===== config.mk =====
export PLATFORM = asap7
export DESIGN_NAME = pe_output_drain
export DESIGN_NICKNAME = d
export VERILOG_FILES = /design/src/rtl/pe_pkg.sv /design/src/rtl/pe_output_drain.sv
export SDC_FILE = /design/constraint.sdc
export NUM_CORES = 1
export LEC_CHECK = 0
export BUFFER_PORTS_ARGS = -buffer_cell BUFx2_ASAP7_75t_R
export CAP_MARGIN = 20
export CORE_UTILIZATION = 25
export CORNER = TC
export CTS_BUF_LIST = BUFx8_ASAP7_75t_R BUFx16f_ASAP7_75t_R
export DETAILED_ROUTE_END_ITERATION = 10
export HOLD_SLACK_MARGIN = 2.0
export PLACE_DENSITY_LB_ADDON = 0.3
export SLEW_MARGIN = 30
export SYNTH_ARGS = -nofsm -noshare
export SYNTH_HDL_FRONTEND = slang
export SYNTH_SLANG_ARGS = --single-unit

===== constraint.sdc =====
# times in ps, capacitances in fF
create_clock -name clk -period 210 [get_ports clk]
set_clock_uncertainty 5 [all_clocks]
set_input_delay 0 -clock clk [delete_from_list [all_inputs] [get_ports clk]]
set_output_delay 0 -clock clk [all_outputs]
set_load 3 [all_outputs]

===== src/rtl/pe_pkg.sv =====
// Shared types and sizing helpers for the PE array output drain.
// The optional checksum state is enabled by DRAIN_CHECKSUM_EN in pe_output_drain.
package pe_pkg;

    localparam int BYTE_W = 8;

    typedef enum logic [1:0] {
        IDLE = 2'd0,
        SEND = 2'd1,
        CHK  = 2'd2
    } drain_state_t;

    // Bytes in one drained frame: every PE accumulator split into bytes.
    function automatic int drain_byte_count(input int m, input int n, input int width);
        return m * n * (width / BYTE_W);
    endfunction

endpackage


===== src/rtl/pe_output_drain.sv =====
// Snapshots all PE accumulators and streams them out byte-wise over valid/ready.
// Define DRAIN_CHECKSUM_EN to append an XOR checksum byte to each frame.
//
// state | meaning
// IDLE  | waiting for drain_start; outputs quiet
// SEND  | presenting snapshot byte[counter]
// CHK   | presenting XOR of all frame bytes (DRAIN_CHECKSUM_EN only)
module pe_output_drain
    import pe_pkg::*;
#(
    parameter int M            = 2,
    parameter int N            = 2,
    parameter int OUTPUT_WIDTH = 32
) (
    input  logic                          clk,
    input  logic                          rst_n,
    input  logic                          drain_start,
    input  logic [M*N*OUTPUT_WIDTH-1:0]   acc_in,
    output logic                          acc_clear,
    output logic [7:0]                    out_data,
    output logic                          out_valid,
    input  logic                          out_ready,
    output logic                          out_last,
    output logic                          busy
);

    localparam int TOTAL = drain_byte_count(M, N, OUTPUT_WIDTH);
    localparam int CNT_W = (TOTAL > 1) ? $clog2(TOTAL) : 1;
    localparam logic [CNT_W-1:0] LAST_IDX = CNT_W'(TOTAL - 1);

    drain_state_t                   state, state_nxt;
    logic [CNT_W-1:0]               cnt;
    logic [TOTAL-1:0][BYTE_W-1:0]   snapshot;
    logic                           capture;
    logic                           last_data;
    logic                           data_hs;

    assign capture   = (state == IDLE) && drain_start;
    assign last_data = (cnt == LAST_IDX);
    assign data_hs   = (state == SEND) && out_ready;

    always_ff @(posedge clk or negedge rst_n) begin
        if (!rst_n) begin
            state <= IDLE;
        end else begin
            state <= state_nxt;
        end
    end

    always_comb begin
        state_nxt = state;
        case (state)
            IDLE: begin
                if (drain_start) begin
                    state_nxt = SEND;
                end
            end
            SEND: begin
                if (out_ready && last_data) begin
`ifdef DRAIN_CHECKSUM_EN
                    state_nxt = CHK;
`else
                    state_nxt = IDLE;
`endif
                end
            end
            CHK: begin
                if (out_ready) begin
                    state_nxt = IDLE;
                end
            end
            default: state_nxt = IDLE;
        endcase
    end

    // acc_clear follows the capture edge so the array restarts while we drain.
    always_ff @(posedge clk or negedge rst_n) begin
        if (!rst_n) begin
            cnt       <= '0;
            snapshot  <= '0;
            acc_clear <= 1'b0;
        end else begin
            acc_clear <= capture;
            if (capture) begin
                snapshot <= acc_in;
                cnt      <= '0;
            end else if (data_hs && !last_data) begin
                cnt <= cnt + 1'b1;
            end
        end
    end

`ifdef DRAIN_CHECKSUM_EN
    logic [BYTE_W-1:0] csum;

    always_ff @(posedge clk or negedge rst_n) begin
        if (!rst_n) begin
            csum <= '0;
        end else if (capture) begin
            csum <= '0;
        end else if (data_hs) begin
            csum <= csum ^ snapshot[cnt];
        end
    end
`endif

    always_comb begin
        out_valid = 1'b0;
        busy      = 1'b0;
        out_data  = '0;
        out_last  = 1'b0;
        case (state)
            SEND: begin
                out_valid = 1'b1;
                busy      = 1'b1;
                out_data  = snapshot[cnt];
`ifndef DRAIN_CHECKSUM_EN
                out_last  = last_data;
`endif
            end
`ifdef DRAIN_CHECKSUM_EN
            CHK: begin
                out_valid = 1'b1;
                busy      = 1'b1;
                out_data  = csum;
                out_last  = 1'b1;
            end
`endif
            default: begin
                out_valid = 1'b0;
            end
        endcase
    end

endmodule

==> summary by stage, run 1 <==
Status
The run finished, with violations left. The final reports fail on hold timing, setup timing.

Route
The total via count in the routed design is 10.3k. Wires add up to 3550 µm. In this run the remaining antenna-violating nets after routing total 0.

After detailed routing, the number of remaining DRC violations is 0. The total iterations of the first detailed-routing run is 4. The number of design-rule violations left by the first detailed-router iteration is 256. The average wire length per cell after detail routing is ~2 µm. The detail-routed via count per cell is slightly below 6.

Setup path
Of all nets on the critical path, the largest fanout is 10. The library cell appearing most often on the critical path is BUFx3. The startpoint type of the worst setup path is a flop. Tracing the worst setup path back leads to its startpoint at cnt[0]$_DFFE_PN0P_. The required time of the worst setup path is 205 ps. In this run the critical register-to-register path is launched from cnt[0]$_DFFE_PN0P_. The critical path goes through BUFx3 > BUFx4 > AND2x2 > AO21x1 > AO221x1 > OAI22x1 > BUFx3. The startpoint-to-endpoint class of the critical path is flop to output pin. The cell family contributing the most delay on the critical path is buffers and inverters.

Together, buffers and inverters on the worst path number 3. The slowest stage of the critical path belongs to the cell DFFASRHQNx1. The kind of end point of the critical path is an output pin. The data arrival time of the critical path is between 300 and 400 ps. The biggest cell delay along the critical path is 64 ps.

STA
The final period utilization is 167%. In this run the tightest slew margin relative to its limit is between 60% and 70%. The timing-limited maximum frequency is between 2000 and 3000 MHz. Setup repair after global routing could not meet its margin everywhere. The hold violation count in the final report is 2. The slack of the critical path is -141 ps. At the pin with the least slew margin, the transition time is 127 ps. Final hold analysis gives a worst-case slack of -26.7 ps. Setup violations remaining at the end of the flow were counted as between 100 and 150.

The total count of max-transition violations in the final report was 0. The routed design could run at a clock period as short as 351 ps.

Floorplan
The boundary pin count is 144. The core region is about 380 µm². In this run the horizontal extent of the chip is 21.7 µm. The vertical die dimension is 21.7 µm.

The initial utilization of the core area, before any placement, comes to 25.4%. The cell row count is 72. The area of the die is 470 µm².

Placed design
Routability-driven placement finished with a final weighted congestion of 0.556. Detailed placement ended at an HPWL of 2140 µm. Summing all placed instances gives a cell area of 128 µm². Input and output buffers added on the ports amount to 143.

Power and ir drop
In this run, the clock network consumes 15.9% of the power. Net switching is 35.2% of the power. For this design the static power due to leakage is 163 nW.

The share of power burned in registers is 27.5%. The post-layout total power is 6.17 mW. The power per standard cell area is 32600 nW/µm². IR analysis of the VDD net gives a maximum drop of 11.5 mV.

In this run the power spent charging and discharging nets is 2.17 mW. The share of total power dissipated in combinational logic is 56.6%. The internal power summed over all cells is about 4 mW.

Global route
The number of global-route vias before repair is 8636. Across every metal layer, demand over resource in global routing totals ~8.2%. The leftover overflow at the end of global routing is 0. The wire length of the first global-routing pass is around 4800 µm. Entering global routing, the biggest net connects 29 pins.

Layout
The layout overhead on the synthesized area is 95.5%. The number of fill cells in the layout is around 1.8k. The share of layout cells above drive strength 1 is 67.7%. Summing all non-filler instances in the final layout gives an area of 189 µm². The repair_antennas step left the layout with diodes totalling 0. The post-layout utilization of the core is 49.6%. The count of nets after finishing is 1715.

Clock tree
The clock latency of the later-clocked register in the worst-skew pair is between 70 and 80 ps. The number of H-tree levels is 4. The clock tree from TritonCTS is done. The CTS sink count is 134. The clock tree buffer depth is 2. Clock-pin slew was measured on the worst setup and hold paths at 12 ps.

The cell chosen for the clock root is BUFx8. The number of buffers inserted during clock tree synthesis is 17.

Yosys
The average footprint of a synthesized cell is 0.152 µm². Synthesis produced a netlist whose cell count is 637. The synthesized netlist occupies a cell area of 96.8 µm².

For this run, the register share of the synthesized area comes to a little over half. The count of distinct cell types in the synthesized netlist is 27. The number of synthesized register bits is 134. For this run, the number of Yosys warnings is 1.

Worst hold path
In this run the worst hold path is classified as input port to flop. The start point of the worst min-delay path is acc_in[81].

Job
The max-cap violation count is 0.
==> cells in the mapped netlist, drive strengths merged <==
| cell type | n | area share (%) |
|---|---|---|
| AND2 | 66 | 6.0 |
| AND3 | 3 | 0.27 |
| AO21 | 199 | 18 |
| AO22 | 8 | 1.1 |
| AO221 | 9 | 1.4 |
| AO222 | 7 | 1.3 |
| AO32 | 1 | 0.12 |
| BUF | 47 | 4.3 |
| DFFASRHQN | 134 | 52 |
| INV | 8 | 0.42 |
| NAND2 | 5 | 0.51 |
| NOR2 | 130 | 12 |
| OA21 | 1 | 0.11 |
| OA211 | 1 | 0.12 |
| OA22 | 1 | 0.15 |
| OA222 | 1 | 0.18 |
| OAI21 | 1 | 0.12 |
| OAI22 | 8 | 1.2 |
| OR2 | 3 | 0.27 |
| OR3 | 3 | 0.27 |
| TIEHI | 1 | 0.045 |
==> final cells by class <==
class / instances / area [µm²] / share of cell area [%]
multi-input combinational: 447 / 49.2 / 26.0
sequential: 134 / 50.8 / 26.8
timing repair inverter: 7 / 0.933 / 0.493
tie: 134 / 5.86 / 3.10
tap: 144 / 4.20 / 2.22
clock inverter: 12 / 0.933 / 0.493
timing repair buffer: 834 / 70.8 / 37.4
inverter: 8 / 0.627 / 0.331
clock buffer: 20 / 5.83 / 3.08
==> what timing repair did <==
item                       CTS  global route
setup buffers               11             5
setup endpoints to repair  142           143
gates cloned                31             0
pin swaps                    9            10
hold buffers               243           291
hold endpoints to repair   267           133
gates resized for setup    187            27
==> cell families (layout without fill, tap and decap cells) <==
group / count (synthesis) / in the layout / share of synthesized area [%]
buffers and inverters: 55 / 881 / 4.73
AO/OA/AOI/OAI: 237 / 237 / 23.7
AND/OR/NAND/NOR: 210 / 210 / 19.0
other: 1 / 134 / 0.0452
flip-flops: 134 / 134 / 52.5
==> cells in the final DEF (no fill, tap or decap), types with 5 or more instances in the layout <==
cell,netlist,layout
TIEHIx1,1,134
BUFx3,10,98
BUFx12f,2,34
NOR2x2,0,124
BUFx6f,3,24
INVx1,6,5
BUFx2,32,665
DFFASRHQNx1,134,134
OAI22x1,8,8
AO21x1,199,199
BUFx4,0,11
INVx8,0,6
AND2x4,0,10
NOR2x1,130,6
AND2x2,66,56
AO221x1,9,9
INVx3,0,5
AO222x2,7,7
AO22x1,8,8
BUFx16f,0,16
==> metal layers <==
metal / global-route usage [%] / vias to the layer above / wire (µm)
M7: 0 / - / 0
M6: 0 / 0 / 0
M5: 2.76 / 0 / 130
M4: 2.29 / 101 / 235
M3: 16.8 / 560 / 1860
M2: 18.3 / 5672 / 1330
M1: - / 3929 / -
==> power by group through the flow <==
stage	combinational, mW	sequential [mW]	clock, mW
finish	3.49	1.70	0.978
global route	3.62	1.72	1.01
CTS	3.32	1.69	0.984
detailed placement	2.72	1.65	0
global placement	2.70	1.66	0
floorplan	2.04	1.63	0
==> tightest hold or removal path: stages <==
cell	delay (ps)
BUFx2	15
BUFx2	17
BUFx2	18
AO21x1	20
==> registers in the layout, indices dropped and copies added (netlist names) <==
name and cells:
snapshot 128, cnt 4, acc_clear 1, state 1
==> per-stage QoR <==
stage / std cells / TNS [ps] / worst slack, ps
after floorplan: 770 / -2151 / -30.9
after global placement: 1130 / -1040 / -59.2
after detailed placement: 1130 / -1345 / -61.5
after CTS: 1447 / -3814 / -140
after global routing: 1740 / -4669 / -151
final: 1740 / -3719 / -141
==> final timing paths <==
| path | endpoint | slack, ps | depth (start not counted) |
|---|---|---|---|
| worst min-delay path | snapshot[81]$_DFFE_PN0P_ | -27 | 4 |
| worst max-delay path | out_data[2] | -141 | 7 |
| worst max register to register | cnt[1]$_DFFE_PN0P_ | -47 | 7 |
| min in group asynchronous | snapshot[108]$_DFFE_PN0P_ | 5 | 5 |
| max in group asynchronous | snapshot[63]$_DFFE_PN0P_ | 95 | 6 |
| worst min register to register | snapshot[23]$_DFFE_PN0P_ | 68 | 2 |
No activity file was read; power rests on OpenSTA's default activity.
==> inputs of run 2 (changes only) <==
CORE_ASPECT_RATIO = 1.2   (was unset)
==> run 2 against run 1 <==
The run still ends with hold timing, setup timing unresolved. Design area barely moved. Setup slack got worse by 0.86 ps. Clock power fell by 0.5%. Non-clock buffer count fell by 17. First-iteration DRC count fell by 3.5%. Utilization fell by 0.13 points. Worst hold slack got worse by 2.3 ps. Register-to-register slack got worse by 21 ps. Global-route usage fell by 0.21 points. Sequential power barely moved. Largest cell class unchanged. Largest power group unchanged. Highest routed layer unchanged.
==> summary by stage, run 2 (synthesized netlist as in run 1, its figures left out) <==
Layout
The summed area of non-filler cells in the final layout is 189 µm² (about the same). The count of nets after finishing is 1697 (was 1715). The layout overhead on the synthesized area came to 95.6% (was 95.5%). The share of layout cells above drive strength 1 came to 67.4% (was 67.7%). The flip-flop count of the largest register, all copies and words added was 128 (unchanged). The number of diodes added for antenna fixing is 0 (unchanged).

Top Registers: snapshot: 128 flops, cnt: 4 flops (unchanged). The most common cell after layout, fill and taps aside is BUFx2 (unchanged). The final cell count without fillers is 1736 (was 1740). The number of fill cells in the layout is 1849 (was 1784). The register area is 50.8 µm² (unchanged). The area used by multi-input combinational logic is 49.0 µm² (was 49.2 µm²). The post-layout utilization of the core is 49.5% (was 49.6%). Leading cell types in the layout, fill and taps excluded: BUFx2, AO21x1, DFFASRHQNx1, TIEHIx1, NOR2x2 (unchanged). The register bank with the most flops is snapshot (unchanged).

STA
The worst-case headroom to the max-slew limit is 52.5% (was 60.5%). The hold violation count in the final report is 13 (was 2). The worst hold margin is -29.0 ps (was -26.7 ps). The timing-limited maximum frequency is 2840 MHz (was 2850 MHz). The slack of the critical path is -142 ps (was -141 ps). The worst-margin pin slew is 152 ps (was 127 ps). The final period utilization is 168% (was 167%).

The post-layout minimum cycle time came to 352 ps (was 351 ps). The final-report setup violation count is 142 (unchanged). Unrepaired setup endpoints after global routing: true (unchanged). The total count of max-transition violations in the final report is 0 (unchanged).

Route
The count of unresolved DRC violations after routing is 0 (unchanged). The remaining number of nets flagged by the antenna check after routing was 0 (unchanged). The average wire length per cell after detail routing is 1.97 µm (was 2.04 µm). The total via count in the routed design is 9919 (was 10.3k). The total wire length is 3410 µm (was 3550 µm).

The detail-routed via count per cell was 5.71 (was 5.90). The total iterations of the first detailed-routing run is 4 (unchanged). The number of design-rule violations left by the first detailed-router iteration is 247 (was 256).

Setup path
The startpoint-to-endpoint class of the critical path is flop to output pin (unchanged). The beginning of the critical path was cnt[0]$_DFFE_PN0P_ (unchanged). The data arrival time of the critical path is 347 ps (was 346 ps).

The beginning of the worst register-to-register path is cnt[0]$_DFFE_PN0P_ (unchanged). The required time of the worst setup path is 205 ps (about the same). The top fanout value on the critical path came to 17 (was 10). The kind of end point of the critical path is an output pin (unchanged).

The startpoint type of the worst setup path is a flop (unchanged).

Clock tree
The clock slew seen by the registers of the worst setup and hold paths is 13 ps (was 12 ps). The clock tree from TritonCTS is done (unchanged). The number of H-tree levels is 4 (unchanged). The CTS sink count came to 134 (unchanged). The clock latency of the later-clocked register in the worst-skew pair is 78 ps (was 80 ps).

The number of buffers inserted during clock tree synthesis is 17 (unchanged). The cell chosen for the clock root is BUFx8 (unchanged). The clock tree buffer depth came to 2 (unchanged).

Job
The max-cap violation count was 0 (unchanged).

Floorplan
The die extent in x is 20.0 µm (was 21.7 µm). The area of the die is 470 µm² (about the same). The core footprint is 382 µm² (was 381 µm²). The starting utilization of the core area was 25.3% (was 25.4%). The cell row count is 79 (was 72). The boundary pin count was 144 (unchanged). The vertical die dimension came to 23.6 µm (was 21.7 µm).

Worst hold path
The start point of the worst min-delay path was acc_in[103] (was acc_in[81]). The path category of the worst min-delay check is input port to flop (unchanged).

Placed design
The placed wire-length estimate after detailed placement came to 2060 µm (was 2140 µm). The post-place instance area came to 127 µm² (was 128 µm²). The instance count after placement with tap cells included is 1120 (was 1130). The routability-driven placement congestion ratio is 0.553 (was 0.556).

The number of buffers added on ports came to 143 (unchanged).

Status
Violations in the final reports: hold timing, setup timing (unchanged). Result of the run: finished with violations (unchanged).

Global route
The pin count of the biggest net entering global routing came to 36 (was 29). The wire length of the first global-routing pass came to 4660 µm (was 4790 µm). The number of global-route vias before repair is 8479 (was 8636). The leftover overflow at the end of global routing is 0 (unchanged). The overall routing resource usage is 8.02% (was 8.23%).

Power and ir drop
The power per standard cell area is 32200 nW/µm² (was 32600 nW/µm²). The leakage power summed over all cells came to 165 nW (was 163 nW). The post-layout total power is 6.09 mW (was 6.17 mW). The worst IR drop on VDD is 11.6 mV (was 11.5 mV).
run 2: changes by cell type in the layout (fill, tap and decap cells not counted), moves of 2 or more:
cell     delta
AND2x2      +4
INVx2       -3
INVx8       -2
BUFx2       -2
BUFx3      -16
AND2x4      -4
BUFx16f     +2
BUFx6f      -2
BUFx8       -2
INVx5       +4
BUFx24      +2
INVx13      +2
BUFx4       -4
run 2: final timing paths:
| path | end | slack (ps) | cells after the start |
|---|---|---|---|
| setup / recovery | out_data[6] | -142 | 7 |
| max in group asynchronous | snapshot[94]$_DFFE_PN0P_ | 78 | 6 |
| hold reg to reg | snapshot[23]$_DFFE_PN0P_ | 68 | 2 |
| hold / removal | snapshot[103]$_DFFE_PN0P_ | -29 | 4 |
| setup reg to reg | cnt[3]$_DFFE_PN0P_ | -69 | 6 |
| min in group asynchronous | snapshot[16]$_DFFE_PN0P_ | 8 | 5 |
run 2: layer usage:
layer	GRT usage, %	vias up	routed length, µm
M3	16.6	469	1820
M4	2.33	98	226
M1	-	3893	-
M5	2.61	0	117
M2	17.6	5459	1250
M7	0	-	0
M6	0	0	0
run 2: final cells by class:
type                    instances  share of cell area (%)
repair buffers                817                    37.3
flip-flops and latches        134                    26.8
multi-input cells             447                    25.9
tie cells                     134                    3.10
clock buffers                  18                    2.90
well taps                     158                    2.43
clock inverters                14                   0.662
repair inverters                6                   0.524
inverters                       8                   0.354
run 2: stage by stage:
| step | setup slack (ps) | TNS (ps) | hold slack (ps) |
|---|---|---|---|
| finish | -142 | -4714 | -29.0 |
| global route | -153 | -5709 | -32.3 |
| CTS | -141 | -4031 | -62.3 |
| detailed placement | -73.9 | -1993 | 13.8 |
| global placement | -71.7 | -1972 | 13.7 |
| floorplan | -30.9 | -2151 | -26.2 |
run 2: repair_timing:
item                                    4_1_cts  5_1_grt
hold buffers                                242      290
gates cloned                                 32        5
resized for setup                           169       62
setup buffers                                15        2
hold endpoints to repair                    267      133
endpoints found under the setup margin      141      144
pin swaps                                    14       11
run 2: power by group:
part	leakage, nW	switching, mW	internal, mW	total, mW
clock	10.1	0.387	0.586	0.973
sequential	23.3	0.371	1.31	1.68
combinational	132	1.40	2.03	3.43
total	165	2.16	3.93	6.09
run 2: critical path, cell delays in order (launching register included):
cell,delay [ps]
DFFASRHQNx1,72
BUFx10,36
AND2x2,24
AO21x1,21
AO22x1,26
AO221x1,36
OAI22x1,20
BUFx3,26
==> inputs of run 3 (changes only) <==
RECOVER_POWER = 100   (was unset)
clock period = 420 ps   (was 210 ps; I/O delays follow)
==> run 3 against run 2 <==
The run ends with hold timing unresolved. First-iteration DRC count shrank 3.6%. Die area is the same. Routed wire length shrank 16%. Setup slack gained 170 ps. Largest power group unchanged.
==> summary by stage, run 3 (synthesized netlist as in run 1, its figures left out) <==
Status
Result of the run: finished with violations (unchanged). Violations in the final reports: hold timing (was hold timing, setup timing).

Clock tree
The clock tree from TritonCTS is done (unchanged). The clock latency of the later-clocked register in the worst-skew pair was 79 ps (was 78 ps). The CTS sink count was 134 (unchanged).

The number of instances resized during post-cts repair is 0 (was 169). The clock slew seen by the registers of the worst setup and hold paths is 13 ps (about the same). The cell chosen for the clock root was BUFx8 (unchanged). The clock tree buffer depth is 2 (unchanged).

The number of buffers inserted during clock tree synthesis is 17 (unchanged). The number of H-tree levels is 4 (unchanged).

Floorplan
The cell row count is 79 (unchanged). The area of the die is 470 µm² (unchanged). The vertical die dimension is 23.6 µm (unchanged). The starting utilization of the core area came to 25.3% (unchanged).

The die extent in x is 20.0 µm (unchanged). The boundary pin count is 144 (unchanged). The core footprint is 382 µm² (unchanged).

Setup path
The setup slack on the worst flop-to-flop path was 26 ps (was -69 ps). The cell with the largest stage delay on the worst path is DFFASRHQNx1 (unchanged). The startpoint type of the worst setup path is a flop (unchanged). The top fanout value on the critical path was 27 (was 17). The biggest cell delay along the critical path is 73 ps (was 72 ps). The cell family contributing the most delay on the critical path is compound AO/OA/AOI/OAI gates (unchanged). The most numerous cell type found on the critical path is BUFx2. The startpoint-to-endpoint class of the critical path is flop to output pin (unchanged).

The required time of the worst setup path came to 415 ps (was 205 ps). The sum of buffers and inverters on the critical path came to 2 (unchanged). Critical path cell sequence: BUFx2 > AND2x2 > AO21x1 > AO22x1 > AO221x1 > OAI22x1 > BUFx2 (was BUFx10 > AND2x2 > AO21x1 > AO22x1 > AO221x1 > OAI22x1 > BUFx3). The kind of end point of the critical path is an output pin (unchanged). The data arrival time of the critical path came to 390 ps (was 347 ps).

STA
The worst-case headroom to the max-slew limit was 46.0% (was 52.5%). The worst hold margin came to -11.9 ps (was -29.0 ps). The setup TNS was 0 ps (was -4714 ps). The final-report setup violation count was 0 (was 142). The total count of max-transition violations in the final report is 0 (unchanged).

The hold violation count in the final report is 84 (was 13). The worst-margin pin slew is 173 ps (was 152 ps). The final period utilization is 93.9%. Derived from the worst setup path, the maximum achievable clock frequency is 2530 MHz. Unrepaired setup endpoints after global routing: false (was true). The clock period could shrink to approximately 390 ps.

Layout
The flip-flop count of the largest register, all copies and words added is 128 (unchanged). The layout overhead on the synthesized area is 61.6% (was 95.6%). The most common cell after layout, fill and taps aside is BUFx2 (unchanged). The summed area of non-filler cells in the final layout is 156 µm² (was 189 µm²). The number of diodes added for antenna fixing is 0 (unchanged).

The number of fill cells in the layout is 1921 (was 1849). The count of nets after finishing came to 1506 (was 1697). The share of layout cells above drive strength 1 is 53.7% (was 67.4%). Top Registers: snapshot: 128 flops, cnt: 4 flops (unchanged). The register bank with the most flops is snapshot (unchanged). Leading cell types in the layout, fill and taps excluded: BUFx2, AO21x1, DFFASRHQNx1, TIEHIx1, NOR2x1 (was BUFx2, AO21x1, DFFASRHQNx1, TIEHIx1, NOR2x2).

Route
The total via count in the routed design is 8797 (was 9919). The detail-routed via count per cell is 5.69 (was 5.71). The count of unresolved DRC violations after routing is 0 (unchanged). The total iterations of the first detailed-routing run is 3 (was 4). The total wire length was 2860 µm (was 3410 µm). The routed length on M2 came to 1140 µm (was 1250 µm). The M4 routed wirelength came to 166 µm (was 226 µm).

The average wire length per cell after detail routing was 1.85 µm (was 1.97 µm). The number of design-rule violations left by the first detailed-router iteration is 238 (was 247). The routed length on M3 came to 1430 µm (was 1820 µm). The remaining number of nets flagged by the antenna check after routing is 0 (unchanged).

Power and ir drop
The power per standard cell area came to 17000 nW/µm² (was 32200 nW/µm²). The leakage power summed over all cells came to 110 nW (was 165 nW). The worst IR drop on VDD was 4.47 mV (was 11.6 mV).

Global route
The overall routing resource usage came to 6.94% (was 8.02%). The pin count of the biggest net entering global routing was 84 (was 36). The leftover overflow at the end of global routing is 0 (unchanged). The wire length of the first global-routing pass is 4010 µm (was 4660 µm). The number of global-route vias before repair is 7257 (was 8479).

Placed design
The number of buffers added on ports came to 143 (unchanged). The routability-driven placement congestion ratio is 0.554 (was 0.553). The placed wire-length estimate after detailed placement was 1870 µm (was 2060 µm). The post-place instance area was 115 µm² (was 127 µm²).

Job
The max-cap violation count is 0 (unchanged).

Worst hold path
The path category of the worst min-delay check is input port to flop (unchanged).
run 3: cell types whose count changed in the layout (fill, tap and decap cells not counted), moves of 22 or more:
cell and change:
NOR2x1 +124, NOR2x2 -124, BUFx12f -35, BUFx3 -80
BUFx6f -22, BUFx2 -35
run 3: area by class of cell:
cell class	count	area (µm²)	share of cell area, %
Clock buffer	17	5.31	3.39
Clock inverter	15	1.50	0.960
Inverter	8	0.496	0.317
Multi-Input combinational cell	447	41.3	26.4
Sequential cell	134	50.8	32.5
Tap cell	158	4.61	2.95
Tie cell	134	5.86	3.75
Timing Repair Buffer	632	46.5	29.7
run 3: metrics by stage:
step / cells / power [mW] / utilization (%) / worst slack (ps)
3_3_place_gp: 1036 / 1.89 / 30.1 / 106
3_5_place_dp: 1036 / 1.89 / 30.1 / 108
4_1_cts: 1284 / 2.53 / 36.0 / 24.7
2_1_floorplan: 770 / 1.71 / - / 178
6_report: 1545 / 2.65 / 40.9 / 25.4
5_1_grt: 1545 / 2.76 / 40.9 / 9.91
run 3: worst paths after layout:
path / cells past startpoint / to / from
max in group asynchronous: 9 / snapshot[63]$_DFFE_PN0P_ / rst_n
hold reg to reg: 2 / cnt[3]$_DFFE_PN0P_ / cnt[3]$_DFFE_PN0P_
setup reg to reg: 7 / snapshot[94]$_DFFE_PN0P_ / state[0]$_DFFE_PN0P_
hold / removal: 5 / snapshot[113]$_DFFE_PN0P_ / acc_in[113]
min in group asynchronous: 7 / snapshot[36]$_DFFE_PN0P_ / rst_n
setup / recovery: 7 / out_data[7] / cnt[0]$_DFFE_PN0P_
run 3: timing repair:
item / CTS / global route
hold buffers: 216 / 258
setup buffers: 0 / 0
endpoints found under the hold margin: 205 / 234
run 3: power by group:
part	switching (mW)	internal, mW	total, mW
registers	0.151	0.657	0.808
logic	0.586	0.780	1.37
clock network	0.194	0.285	0.479
run 3: worst reg2reg max path, stage by stage, from the launching register on:
cell and delay (ps):
DFFASRHQNx1 76, NAND2x1 57, INVx8 30, BUFx24 52, BUFx2 95, NOR2x1 23, AO21x1 19, BUFx2 18
run 3: per-layer routing:
layer	GRT usage (%)	part of all wire (%)	vias to the layer above
M7	0	0	-
M3	13.3	50	405
M6	0	0	0
M1	-	-	3511
M5	2.89	4.3	0
M4	1.90	5.8	82
M2	16.1	40	4799
